`config.mk`:
```
export PLATFORM = asap7
export DESIGN_NAME = cpu_controller
export DESIGN_NICKNAME = d
export VERILOG_FILES = /design/src/rtl/cpu_controller.sv
export SDC_FILE = /design/constraint.sdc
export NUM_CORES = 1
export LEC_CHECK = 0
export BUFFER_PORTS_ARGS = -buffer_cell BUFx4_ASAP7_75t_R
export CORE_MARGIN = 2
export CORE_UTILIZATION = 35
export CORNER = TC
export CTS_CLUSTER_SIZE = 8
export DETAILED_ROUTE_END_ITERATION = 10
export GPL_ROUTABILITY_DRIVEN = 0
export PLACE_DENSITY_LB_ADDON = 0.25
export REMOVE_ABC_BUFFERS = 1
export SLEW_MARGIN = 30
export SYNTH_ARGS = -nofsm -noshare
export SYNTH_HDL_FRONTEND = slang
export SYNTH_SLANG_ARGS = --single-unit
```
`constraint.sdc`:
```
# times in ps, capacitances in fF
create_clock -name clk -period 350 [get_ports clk]
set_input_delay 17.5 -clock clk [delete_from_list [all_inputs] [get_ports clk]]
set_output_delay 17.5 -clock clk [all_outputs]
set_load 5 [all_outputs]
```
`src/rtl/cpu_controller.sv`:
```
// Moore control FSM sequencing the register transfers of each decoded RISC instruction.
// Optional CPU_CTRL_ILLEGAL_TRAP_EN: illegal opcodes trap into HALT instead of being treated as a NOP.
module cpu_controller (
  input  logic       clk,
  input  logic       reset,
  input  logic       start,
  input  logic [2:0] opcode,
  input  logic [1:0] ALU_op,
  output logic       waiting,
  output logic       done,
  output logic [1:0] reg_sel,
  output logic [1:0] wb_sel,
  output logic       w_en,
  output logic       en_A,
  output logic       en_B,
  output logic       en_C,
  output logic       en_status,
  output logic       sel_A,
  output logic       illegal
);

  typedef enum logic [2:0] {
    S_WAIT,
    S_DECODE,
    S_GET_A,
    S_GET_B,
    S_CALC,
    S_WRITE_IMM,
    S_WRITE_C
`ifdef CPU_CTRL_ILLEGAL_TRAP_EN
    ,
    S_HALT
`endif
  } state_t;

  state_t     r_state;
  state_t     w_nextState;
  logic [2:0] r_opcode;
  logic [1:0] r_aluOp;

  logic       r_waiting;
  logic       r_done;
  logic [1:0] r_regSel;
  logic [1:0] r_wbSel;
  logic       r_wEn;
  logic       r_enA;
  logic       r_enB;
  logic       r_enC;
  logic       r_enStatus;
  logic       r_selA;

  logic       w_isMovImm;
  logic       w_isMovShift;
  logic       w_isAdd;
  logic       w_isCmp;
  logic       w_isAnd;
  logic       w_isMvn;

  assign w_isMovImm   = (r_opcode == 3'b110) && (r_aluOp == 2'b10);
  assign w_isMovShift = (r_opcode == 3'b110) && (r_aluOp == 2'b00);
  assign w_isAdd      = (r_opcode == 3'b101) && (r_aluOp == 2'b00);
  assign w_isCmp      = (r_opcode == 3'b101) && (r_aluOp == 2'b01);
  assign w_isAnd      = (r_opcode == 3'b101) && (r_aluOp == 2'b10);
  assign w_isMvn      = (r_opcode == 3'b101) && (r_aluOp == 2'b11);

  always_comb begin
    w_nextState = r_state;
    case (r_state)
      S_WAIT: begin
        if (start) w_nextState = S_DECODE;
      end
      S_DECODE: begin
        if (w_isMovImm)                        w_nextState = S_WRITE_IMM;
        else if (w_isMovShift || w_isMvn)      w_nextState = S_GET_B;
        else if (w_isAdd || w_isCmp || w_isAnd) w_nextState = S_GET_A;
`ifdef CPU_CTRL_ILLEGAL_TRAP_EN
        else                                   w_nextState = S_HALT;
`else
        else                                   w_nextState = S_WAIT;
`endif
      end
      S_GET_A:     w_nextState = S_GET_B;
      S_GET_B:     w_nextState = S_CALC;
      S_CALC:      w_nextState = w_isCmp ? S_WAIT : S_WRITE_C;
      S_WRITE_IMM: w_nextState = S_WAIT;
      S_WRITE_C:   w_nextState = S_WAIT;
`ifdef CPU_CTRL_ILLEGAL_TRAP_EN
      S_HALT:      w_nextState = S_HALT;
`endif
      default:     w_nextState = S_WAIT;
    endcase
  end

  // Outputs are decoded from the upcoming state so they are registered yet still
  // line up with the state they belong to; the latched fields are stable past DECODE.
  always_ff @(posedge clk) begin
    if (reset) begin
      r_state    <= S_WAIT;
      r_opcode   <= 3'b000;
      r_aluOp    <= 2'b00;
      r_waiting  <= 1'b1;
      r_done     <= 1'b0;
      r_regSel   <= 2'b00;
      r_wbSel    <= 2'b00;
      r_wEn      <= 1'b0;
      r_enA      <= 1'b0;
      r_enB      <= 1'b0;
      r_enC      <= 1'b0;
      r_enStatus <= 1'b0;
      r_selA     <= 1'b0;
    end else begin
      r_state <= w_nextState;
      if ((r_state == S_WAIT) && start) begin
        r_opcode <= opcode;
        r_aluOp  <= ALU_op;
      end
      r_waiting  <= 1'b0;
      r_done     <= 1'b0;
      r_regSel   <= 2'b00;
      r_wbSel    <= 2'b00;
      r_wEn      <= 1'b0;
      r_enA      <= 1'b0;
      r_enB      <= 1'b0;
      r_enC      <= 1'b0;
      r_enStatus <= 1'b0;
      r_selA     <= 1'b0;
      case (w_nextState)
        S_WAIT: r_waiting <= 1'b1;
        S_GET_A: begin
          r_regSel <= 2'b10;
          r_enA    <= 1'b1;
        end
        S_GET_B: r_enB <= 1'b1;
        S_CALC: begin
          if (w_isCmp) begin
            r_enStatus <= 1'b1;
            r_done     <= 1'b1;
          end else begin
            r_enC  <= 1'b1;
            r_selA <= w_isMovShift || w_isMvn;
          end
        end
        S_WRITE_IMM: begin
          r_regSel <= 2'b10;
          r_wbSel  <= 2'b10;
          r_wEn    <= 1'b1;
          r_done   <= 1'b1;
        end
        S_WRITE_C: begin
          r_regSel <= 2'b01;
          r_wbSel  <= 2'b00;
          r_wEn    <= 1'b1;
          r_done   <= 1'b1;
        end
        default: ;
      endcase
    end
  end

`ifdef CPU_CTRL_ILLEGAL_TRAP_EN
  logic r_illegal;

  always_ff @(posedge clk) begin
    if (reset) r_illegal <= 1'b0;
    else       r_illegal <= (w_nextState == S_HALT);
  end

  assign illegal = r_illegal;
`else
  assign illegal = 1'b0;
`endif

  assign waiting   = r_waiting;
  assign done      = r_done;
  assign reg_sel   = r_regSel;
  assign wb_sel    = r_wbSel;
  assign w_en      = r_wEn;
  assign en_A      = r_enA;
  assign en_B      = r_enB;
  assign en_C      = r_enC;
  assign en_status = r_enStatus;
  assign sel_A     = r_selA;

endmodule

```
==> Flow_metrics.wiki, run 1 <==
{| class="wikitable"
! Metric !! Value
|-
| Switching power || 30.1 uW
|-
| Most used flip-flop cell after synthesis || DFFHQNx1
|-
| Place WS || 112 ps
|-
| Sequential Area || 5.54 sq um
|-
| Origin of the worst setup path || r_opcode[0]
|-
| X dimension of the die || 9.79 microns
|-
| Buffers inserted during post-CTS setup optimization || 0
|-
| Reg-to-Reg End || waiting
|-
| Half-perimeter wire length after placement || 164 microns
|-
| Power density over cell area || 7780 nW/um^2
|-
| Core region area || 30.9 sq um
|-
| Footprint of the multi-input gates || 4.88 sq um
|-
| Start point of the worst min-delay path || ALU_op[1]
|-
| FF-to-FF path depth || 5
|-
| Crit Path Max Fanout || 5
|-
| Number of buffers created by CTS || 3
|-
| Result of the run || finished clean
|-
| Port-buffer cells || 18
|-
| Fin area || 14.9 sq um
|-
| Number of standard cells in the layout, taps in and fillers out || 155
|-
| Die area || 95.8 sq um
|-
| Combinational cell fraction of total power || 13.9%
|-
| Tightest hold margin || 11.4 ps
|-
| DRC violation count after routing || 0
|-
| Reg-to-Reg Start || r_opcode[0]
|-
| Post-DRT Antenna Nets || 0
|-
| Routed len/inst || 1.31 microns
|-
| Pwr Total || 116 uW
|-
| Worst path setup slack after routing || 108 ps
|-
| Final Hold Fails || 0
|-
| Max VDD drop || 3.06 mV
|-
| Filler instances || 180
|-
| Power share of the sequential group || 59.2%
|-
| Initial cell density of the core || 38.0%
|-
| Total standard cell area after synthesis || 11.7 sq um
|-
| First-pass GRT wire length || 336 microns
|-
| Clock tree from TritonCTS || done
|-
| Final core utilization || 48.1%
|-
| Kind of end point of the critical path || register
|-
| Synthesis Warnings || 1
|-
| Flop2flop setup slack || 108 ps
|-
| Instance area after placement || 14.5 sq um
|-
| Critical path class || register to register
|-
| Fraction of final layout cells with drive strength greater than 1 || 34.8%
|-
| Largest cells by area after synthesis || DFFHQNx1, NOR2x1, INVx1
|-
| Net count, final || 124
|-
| Total gr overflow || 0
|-
| M2 layer wirelength in the final routing || 82 microns
|-
| Final period utilization || 69.3%
|-
| Count of pins on the block boundary || 21
|-
| Total negative slack || 0 ps
|-
| Setup Skew || 4.09 ps
|-
| Via count || 789
|-
| Cell at the root of the clock tree || BUFx2
|-
| Cell variety after synth || 23
|-
| Req. time, crit path || 394 ps
|-
| Unrepaired setup endpoints after global routing || false
|-
| H-tree Lvls || 1
|-
| Floorplan row count || 20
|-
| Slew at the pin closest to its max-slew limit || 88.8 ps
|-
| Clock net sink count || 19
|-
| Worst max-slew margin expressed relative to the limit || 72.3%
|-
| Mean number of vias per cell || 5.09
|-
| Longest Clk Path Bufs || 2
|-
| Leakage power || 13.4 nW
|-
| Time the final worst path needs with I/O delays and setup || 242 ps
|-
| Part of the power in the clock network || 26.9%
|-
| Total wirelength of the detailed-routed design || 203 microns
|-
| Latest clock arrival within the worst-skew pair || 46 ps
|-
| Instance count along the most critical hold path || 4
|-
| Number of max-cap violations || 0
|-
| Fraction of post-synthesis cell area in the top cell type by area || 47.2%
|-
| Critical path data arrival time || 287 ps
|-
| Hold-critical path endpoint || r_aluOp[1]
|-
| Min-Delay Path Class || input port to register
|-
| Fraction of the yosys area taken by sequential cells || 47.2%
|-
| Final setup fails || 0
|-
| Flip-flop and latch count after synthesis || 19
|-
| Area added between synthesis and finish || 26.6%
|-
| Synthesized area divided by synthesized cell count || 0.124 sq um
|-
| Reg clk slew, reported paths || 33 ps
|-
| Leading post-synthesis cells by instance count || DFFHQNx1, INVx1, NOR2x1
|-
| Total routing usage reported by global routing || 2.75%
|-
| M3 WL || 94 microns
|-
| Cell count after synthesis || 95
|-
| Most repeated cell in the gate-level netlist after synthesis || DFFHQNx1
|-
| Share of synthesized flip-flops with an asynchronous set or reset || 0%
|-
| Detailed router's first-iteration violation count || 31
|-
| Wire length on M4 || 15 microns
|-
| N_diodes || 0
|-
| Cell type with the highest aggregate area in the netlist || DFFHQNx1
|-
| Int Pwr || 85.4 uW
|-
| Via count of the first global-routing pass || 750
|-
| DRT Pass-1 Iters || 3
|-
| Number of slew-limit violations in the final report || 0
|-
| Placed insts || 150
|-
| Largest net degree at the start of global routing || 15
|-
| Vertical die dimension || 9.79 microns
|-
| Max Freq || 4.13 GHz
|-
| Startpoint type of the worst setup path || register
|-
| Sw Share || 26.1%
|}
==> routing by layer <==
layer	vias up	track usage (%)	part of all wire, %
M6	0	0	0
M2	391	5.02	40
M1	336	-	-
M5	0	1.65	5.4
M3	49	5.26	46
M7	-	0	0
M4	13	1.62	7.4
==> logic make-up (layout without fill, tap and decap cells) <==
family                 after synthesis  after routing  share of synthesized area (%)
AO/OA/AOI/OAI                       14             14                           12.8
buffers and inverters               25             44                           10.8
flip-flops                          19             19                           47.2
other                                1              2                          0.373
AND/OR/NAND/NOR                     36             36                           28.8
==> placed cells by master, fill, tap and decap left out <==
| cell type | instances |
|---|---|
| OR4x1 | 4 |
| BUFx2 | 5 |
| BUFx4 | 18 |
| OR3x1 | 4 |
| INVx1 | 18 |
| TIELOx1 | 2 |
| AND2x2 | 4 |
| AO21x2 | 1 |
| OR4x2 | 1 |
| AND5x1 | 1 |
| NOR3x1 | 1 |
| AO21x1 | 2 |
| OR5x2 | 1 |
| INVx2 | 2 |
| OAI21x1 | 2 |
| AOI21x1 | 1 |
| OA211x2 | 1 |
| NOR2x1 | 11 |
| DFFHQNx1 | 19 |
| AND3x1 | 2 |
| AO221x1 | 1 |
| OA21x2 | 6 |
| INVx3 | 1 |
| NAND2x1 | 7 |
==> registers in the layout, indices dropped and copies added (netlist names), 2 cells and up <==
register  count
reg_sel       2
r_opcode      3
r_state       3
r_aluOp       2
==> layout make-up <==
cell class,count,share of cell area (%)
sequential,19,37.3
multi-input combinational,50,32.9
timing repair buffer,19,12.9
tap,40,7.85
inverter,21,6.58
clock buffer,4,1.96
tie,2,0.589
==> worst max-delay path, stage by stage, from the launching register on <==
cell and delay (ps):
DFFHQNx1 72, INVx2 14, AND5x1 30, OR4x2 52
AO21x2 33, OA211x2 40
==> power groups by stage <==
stage,sequential [mW],clock [mW],combinational [mW]
after detailed placement,0.0712,0,0.0158
final,0.0684,0.0311,0.0160
after global routing,0.0685,0.0334,0.0167
after floorplan,0.0709,0,0.0109
after CTS,0.0684,0.0314,0.0161
after global placement,0.0711,0,0.0157
==> timing repair <==
| action | CTS | global route |
|---|---|---|
| hold buffers | 1 | 0 |
| hold endpoints to repair | 1 | 0 |
| gates resized for setup | 0 | 0 |
==> worst max path at each step <==
stage | cells after the start | slack [ps] | to
after floorplan | 5 | 120 | waiting
after global placement | 5 | 116 | waiting
after detailed placement | 5 | 112 | waiting
after CTS | 5 | 108 | waiting
after global routing | 5 | 100 | waiting
final | 5 | 108 | waiting
Note: power is estimated with default switching activity, not from simulation.
==> inputs of run 2 (changes only) <==
Clock period 350 ps to 215 ps, I/O delays scaled along.
==> run 2 against run 1 <==
The run now ends with setup timing unresolved. Via count is 9.9% higher. Non-clock buffer count is 22 higher. Combinational power is 120% higher. Register-to-register slack worse by 120 ps. Largest power group unchanged.
==> Flow_metrics.wiki, run 2 (synthesis gave the netlist of run 1 again) <==
{| class="wikitable"
! Metric !! Value
|-
| Number of buffers created by CTS || 3 (unchanged)
|-
| Instance area after placement || 15.9 sq um (+9.5%)
|-
| Slew at the pin closest to its max-slew limit || 57.7 ps (-31.1 ps)
|-
| Routed len/inst || 1.23 microns (-6.4%)
|-
| Wire length on M4 || 19 microns (+27%)
|-
| Max Freq || 4.44 GHz (+7.7%)
|-
| Result of the run || finished, violations left
|-
| Switching power || 50.3 uW (+67%)
|-
| Power share of the sequential group || 56.4% (-2.8 points)
|-
| Post-DRT Antenna Nets || 0 (unchanged)
|-
| Half-perimeter wire length after placement || 172 microns (+5.3%)
|-
| Initial cell density of the core || 38.0% (unchanged)
|-
| Clock tree from TritonCTS || done
|-
| Mean number of vias per cell || 4.90 (-3.8%)
|-
| Count of pins on the block boundary || 21 (unchanged)
|-
| Clock net sink count || 19 (unchanged)
|-
| Leakage power || 18.0 nW (+34%)
|-
| Commonest cells after routing, fill and taps aside || DFFHQNx1, BUFx4, INVx1, BUFx3, NOR2x1
|-
| Latest clock arrival within the worst-skew pair || 45 ps (about the same)
|-
| Worst max-slew margin expressed relative to the limit || 82.0% (+9.7 points)
|-
| DRT Pass-1 Iters || 2 (-1)
|-
| Worst path bufs/invs || 1 (unchanged)
|-
| Failing checks || setup timing
|-
| Fin area || 17.2 sq um (+16%)
|-
| X dimension of the die || 9.79 microns (unchanged)
|-
| Min-Delay Path Class || input port to register
|-
| H-tree Lvls || 1 (unchanged)
|-
| Placed insts || 165 (+10%)
|-
| Kind of end point of the critical path || register
|-
| Worst path setup slack after routing || -10.2 ps (-118 ps)
|-
| Crit Path Max Fanout || 3 (-2)
|-
| Pwr Total || 196 uW (+69%)
|-
| Startpoint type of the worst setup path || register
|-
| Final Hold Fails || 0 (unchanged)
|-
| Flop2flop setup slack || -10 ps (-118 ps)
|-
| Core region area || 30.9 sq um (unchanged)
|-
| Critical path class || register to register
|-
| Number of standard cells in the layout, taps in and fillers out || 177 (+14%)
|-
| Final setup fails || 6 (+6)
|-
| Critical path data arrival time || 268 ps (-18 ps)
|-
| Power density over cell area || 11400 nW/um^2 (+46%)
|-
| Via count || 867 (+9.9%)
|-
| N_diodes || 0 (unchanged)
|-
| Floorplan row count || 20 (unchanged)
|-
| Area added between synthesis and finish || 46.5%
|-
| Sw Share || 25.7% (-0.36 points)
|-
| Most frequent standard cell in the layout excluding fill and tap cells || DFFHQNx1
|-
| M3 WL || 102 microns (+8.5%)
|-
| Time the final worst path needs with I/O delays and setup || 225 ps (-17.2 ps)
|-
| Total gr overflow || 0 (unchanged)
|-
| Final period utilization || 105% (+35 points)
|-
| Slowest-stage cell, CP || DFFHQNx1
|-
| Reg clk slew, reported paths || 31 ps (-2 ps)
|-
| Crit-path cells || BUFx3 > OR4x1 > OR3x1 > AO21x2 > OA211x2
|-
| DRC violation count after routing || 0 (unchanged)
|-
| Setup Skew || 3.78 ps (-0.317 ps)
|-
| Total wirelength of the detailed-routed design || 217 microns (+6.9%)
|-
| Family with the most delay on the worst path || simple AND/OR/NAND/NOR gates
|-
| Combinational cell fraction of total power || 18.1% (+4.2 points)
|-
| Total routing usage reported by global routing || 2.89% (+0.14 points)
|-
| Max VDD drop || 5.36 mV (+75%)
|-
| Cell at the root of the clock tree || BUFx2
|-
| Via count of the first global-routing pass || 852 (+14%)
|-
| Number of max-cap violations || 0 (unchanged)
|-
| Detailed router's first-iteration violation count || 28 (-9.7%)
|-
| Top Registers || r_opcode x3, r_state x3
|-
| M2 layer wirelength in the final routing || 87 microns (+6.1%)
|-
| Port-buffer cells || 18 (unchanged)
|-
| Largest net degree at the start of global routing || 11 (-4)
|-
| Final core utilization || 55.6% (+7.5 points)
|-
| Fraction of final layout cells with drive strength greater than 1 || 46.7% (+12 points)
|-
| Die area || 95.8 sq um (unchanged)
|-
| Req. time, crit path || 258 ps (-136 ps)
|-
| Number of slew-limit violations in the final report || 0 (unchanged)
|-
| Longest Clk Path Bufs || 2 (unchanged)
|-
| First-pass GRT wire length || 360 microns (+7.1%)
|-
| Part of the power in the clock network || 25.5% (-1.4 points)
|-
| Net count, final || 146 (+18%)
|-
| Int Pwr || 145 uW (+70%)
|-
| Unrepaired setup endpoints after global routing || true
|-
| Stage delay of the slowest cell on the critical path || 60 ps (-12 ps)
|-
| Vertical die dimension || 9.79 microns (unchanged)
|}
## run 2: cell count changes in the layout (fill, tap and decap cells not counted)
| cell | delta |
|---|---|
| AND5x1 | -1 |
| AND5x2 | +1 |
| BUFx2 | +1 |
| BUFx3 | +17 |
| BUFx6f | +4 |
| INVx1 | -1 |
| INVx2 | +1 |
## run 2: layout make-up
| type | count | area, sq um |
|---|---|---|
| Fill cell | 172 | 13.7 |
| Timing Repair Buffer | 41 | 4.05 |
| Multi-Input combinational cell | 50 | 5.06 |
| Sequential cell | 19 | 5.54 |
| Tie cell | 2 | 0.0875 |
| Clock buffer | 4 | 0.292 |
| Inverter | 21 | 0.991 |
| Tap cell | 40 | 1.17 |
## run 2: path summary, 6_finish.rpt
kind / from / cells after the start / endpoint
worst max register to register: r_opcode[2] / 5 / waiting
worst min register to register: r_aluOp[1] / 3 / done
worst min-delay path: opcode[0] / 4 / r_opcode[0]
worst max-delay path: r_opcode[2] / 5 / waiting
## run 2: worst min-delay path, stage by stage
cell     delay (ps)
BUFx4            22
NAND2x1          11
OA21x2           17
NOR2x1            8
## run 2: metal layers
metal,global-route usage (%),share of wire [%],vias up
M3,5.80,47,37
M7,0,0,-
M6,0,0,0
M4,1.74,8.8,12
M5,1.27,3.7,0
M2,5.36,40,438
M1,-,-,380
## run 2: stage by stage
stage / hold WS (ps) / worst slack, ps / TNS, ps
detailed placement: 45.8 / -8.73 / -9.66
finish: 4.86 / -10.2 / -30.3
global placement: 46.0 / -5.84 / -5.84
global route: 3.17 / -15.5 / -67.3
floorplan: 5.46 / -15.0 / -20.1
CTS: 4.61 / -7.29 / -21.8
## run 2: what timing repair did
action / in CTS / in global routing
setup endpoints to repair: 2 / 10
pin swaps: 8 / 3
endpoints found under the hold margin: 10 / 0
setup buffers: 5 / 1
gates resized for setup: 3 / 1
hold buffers: 2 / 0
## run 2: power groups by stage
stage | registers (mW) | logic [mW] | clock network, mW
after floorplan | 0.115 | 0.0178 | 0
after global placement | 0.115 | 0.0318 | 0
after detailed placement | 0.115 | 0.0321 | 0
after CTS | 0.110 | 0.0348 | 0.0509
after global routing | 0.111 | 0.0370 | 0.0538
final | 0.110 | 0.0354 | 0.0499
==> inputs of run 3 (changes only) <==
Settings changed: ABC_AREA set to 1.
==> run 3 against run 2 <==
The run still ends with setup timing unresolved. Sequential power about the same. Combinational power rose by 25%. Clock skew grew 1.3 ps. Utilization shrank 4.0 points. Via count decreased by 0.46%. Clock power increased by 35%. Sequential cell count did not move. Die area grew 10%. Register-to-register slack improved by 9 ps. Fmax up 4.3%. Critical path depth is 2 higher.
==> Flow_metrics.wiki, run 3 <==
{| class="wikitable"
! Metric !! Value
|-
| DRT Pass-1 Iters || 4 (+2)
|-
| Sequential Area || 5.57 sq um (+0.53%)
|-
| Crit-path cells || NAND2x1 > NOR2x1 > NOR2x2 > OAI21x1 > NOR2x2 > NAND3x2 > AOI21x1
|-
| Worst path setup slack after routing || -0.873 ps (+9.28 ps)
|-
| Setup Skew || 5.08 ps (+1.31 ps)
|-
| First-pass GRT wire length || 384 microns (+6.7%)
|-
| Max Freq || 4.63 GHz (+4.3%)
|-
| Result of the run || finished, violations left
|-
| Final Hold Fails || 0 (unchanged)
|-
| Commonest cells after routing, fill and taps aside || BUFx4, DFFHQNx1, INVx1, NOR2x1, NAND2x1
|-
| Switching power || 61.8 uW (+23%)
|-
| Reg clk slew, reported paths || 36 ps (+5 ps)
|-
| Part of the power in the clock network || 30.0% (+4.5 points)
|-
| Stage delay of the slowest cell on the critical path || 82 ps (+22 ps)
|-
| Most frequent standard cell in the layout excluding fill and tap cells || BUFx4
|-
| Footprint of the multi-input gates || 6.98 sq um (+38%)
|-
| X dimension of the die || 10.3 microns (+4.9%)
|-
| DRC violation count after routing || 0 (unchanged)
|-
| Power density over cell area || 11800 nW/um^2 (+3.8%)
|-
| Via count of the first global-routing pass || 870 (+2.1%)
|-
| Number of buffers created by CTS || 3 (unchanged)
|-
| Max VDD drop || 3.09 mV (-42%)
|-
| Largest cells by area after synthesis || DFFHQNx1, NAND2x1, NOR2x1
|-
| Startpoint type of the worst setup path || register
|-
| Filler instances || 198 (+15%)
|-
| Crit Path Max Fanout || 4 (+1)
|-
| Cell variety after synth || 22 (-4.3%)
|-
| Post-DRT Antenna Nets || 0 (unchanged)
|-
| Unrepaired setup endpoints after global routing || true
|-
| FF-to-FF path depth || 7 (+2)
|-
| Clock tree from TritonCTS || done
|-
| Initial cell density of the core || 37.4% (-0.62 points)
|-
| Fraction of the yosys area taken by sequential cells || 40.2% (-7.0 points)
|-
| Largest net degree at the start of global routing || 12 (+1)
|-
| Detailed router's first-iteration violation count || 16 (-43%)
|-
| Leading post-synthesis cells by instance count || DFFHQNx1, INVx1, NAND2x1
|-
| Cell count after synthesis || 108 (+14%)
|-
| H-tree Lvls || 1 (unchanged)
|-
| Slowest-stage cell, CP || DFFHQNx2
|-
| N_diodes || 0 (unchanged)
|-
| Synthesized area divided by synthesized cell count || 0.128 sq um (+3.3%)
|-
| Count of pins on the block boundary || 21 (unchanged)
|-
| Number of max-cap violations || 0 (unchanged)
|-
| Req. time, crit path || 253 ps (-5 ps)
|-
| Clock net sink count || 19 (unchanged)
|-
| Total standard cell area after synthesis || 13.8 sq um (+17%)
|-
| Total gr overflow || 0 (unchanged)
|-
| Time the final worst path needs with I/O delays and setup || 216 ps (-9.28 ps)
|-
| Vertical die dimension || 10.3 microns (+4.9%)
|-
| Total routing usage reported by global routing || 2.77% (-0.12 points)
|-
| Via count || 863 (-0.46%)
|-
| Library cell appearing most often on the critical path || NOR2x2
|-
| Area added between synthesis and finish || 38.3%
|-
| Fraction of post-synthesis cell area in the top cell type by area || 40.2% (-7.0 points)
|-
| Port-buffer cells || 18 (unchanged)
|-
| Pwr Total || 225 uW (+15%)
|-
| Leakage power || 18.5 nW (+2.8%)
|-
| Failing checks || setup timing
|-
| Slew at the pin closest to its max-slew limit || 55.2 ps (-2.46 ps)
|-
| Min-Delay Path Class || input port to register
|-
| Worst max-slew margin expressed relative to the limit || 82.7% (+0.77 points)
|-
| Critical path class || register to register
|-
| Combinational cell fraction of total power || 19.7% (+1.6 points)
|-
| Flip-flop and latch count after synthesis || 19 (unchanged)
|-
| Synthesis Warnings || 1 (unchanged)
|-
| Top Registers || r_opcode x3, r_state x3
|-
| Fraction of final layout cells with drive strength greater than 1 || 51.7% (+5.0 points)
|-
| Floorplan row count || 22 (+10%)
|-
| Latest clock arrival within the worst-skew pair || 47 ps (+2 ps)
|-
| Total negative slack || -1.26 ps (+29.1 ps)
|-
| Kind of end point of the critical path || register
|-
| Half-perimeter wire length after placement || 189 microns (+10%)
|-
| Sw Share || 27.4% (+1.8 points)
|-
| Net count, final || 156 (+6.8%)
|-
| Cell type with the highest aggregate area in the netlist || DFFHQNx1
|-
| Longest Clk Path Bufs || 2 (unchanged)
|-
| Critical path data arrival time || 254 ps (-14 ps)
|-
| Number of slew-limit violations in the final report || 0 (unchanged)
|-
| Share of synthesized flip-flops with an asynchronous set or reset || 0% (unchanged)
|-
| Instance count along the most critical hold path || 3 (-1)
|-
| Cell at the root of the clock tree || BUFx2
|-
| Power share of the sequential group || 50.4% (-6.0 points)
|-
| Core region area || 36.9 sq um (+19%)
|-
| Most used flip-flop cell after synthesis || DFFHQNx1
|-
| Routed len/inst || 1.16 microns (-5.2%)
|-
| Final setup fails || 2 (-4)
|-
| Final period utilization || 100% (-4.3 points)
|-
| Int Pwr || 163 uW (+12%)
|-
| Total wirelength of the detailed-routed design || 222 microns (+2.3%)
|-
| Mean number of vias per cell || 4.52 (-7.8%)
|-
| Die area || 106 sq um (+10%)
|}
[run 3: cell count changes after synthesis, sizes merged, moves of 2 or more]
cell   change
OR3        -3
NOR2       +5
NAND3      +2
OA21       -2
OR4        -5
NAND2     +11
AO21       -2
OA211      +2
AOI21      +2
OAI21      +3
INV        +4
[run 3: final timing paths]
path | slack, ps | start | end
setup reg to reg | -0.9 | r_state[0] | reg_sel[0]
hold / removal | 6 | ALU_op[0] | r_aluOp[0]
hold reg to reg | 93 | r_opcode[0] | r_opcode[0]
setup / recovery | -0.9 | r_state[0] | reg_sel[0]
[run 3: power by group through the flow]
stage                     clock (mW)  combinational [mW]  sequential (mW)
after floorplan                    0              0.0271            0.118
after global placement             0              0.0390            0.118
after detailed placement           0              0.0394            0.118
after CTS                     0.0686              0.0440            0.114
after global routing          0.0716              0.0465            0.114
final                         0.0675              0.0444            0.113
[run 3: logic make-up after synthesis]
kind of cell           count (synthesis)  share of synthesized area, %
AND/OR/NAND/NOR                       43                          35.1
AO/OA/AOI/OAI                         17                          14.2
flip-flops                            19                          40.2
other                                  1                         0.317
buffers and inverters                 28                          10.2
[run 3: timing repair]
item,in CTS,in global routing
setup endpoints to repair,10,12
pin swaps,3,3
endpoints found under the hold margin,8,0
hold buffers,7,0
setup buffers,1,1
gates resized for setup,6,3
[run 3: critical path, delay by kind of cell, from the launching register on]
family,cells,cell delay (ps)
AO/OA/AOI/OAI,2,29
flip-flops,1,82
AND/OR/NAND/NOR,5,93
[run 3: metal layers]
| metal | vias to the layer above | wire length [microns] | global-route usage [%] |
|---|---|---|---|
| M2 | 432 | 103 | 6.31 |
| M1 | 394 | - | - |
| M3 | 26 | 97 | 4.71 |
| M6 | 0 | 0 | 0 |
| M7 | - | 0 | 0 |
| M4 | 11 | 6 | 0.409 |
| M5 | 0 | 14 | 2.21 |
[run 3: cell type report]
| cell class | count | share of cell area (%) |
|---|---|---|
| repair buffers | 37 | 18.1 |
| clock buffers | 4 | 2.22 |
| flip-flops and latches | 19 | 29.2 |
| tie cells | 2 | 0.459 |
| multi-input cells | 60 | 36.6 |
| inverters | 25 | 6.58 |
| well taps | 44 | 6.73 |
[run 3: stage by stage]
step	util [%]	instances	setup WS (ps)	cell area [sq um]	hold slack (ps)
finish	51.7	191	-0.873	19.1	6.30
global route	51.7	191	-10.5	19.1	4.59
CTS	51.2	190	-1.44	18.9	5.88
detailed placement	47.7	178	-8.20	17.6	35.1
global placement	47.7	178	-6.06	17.6	34.8
floorplan	-	106	-3.58	13.6	7.37
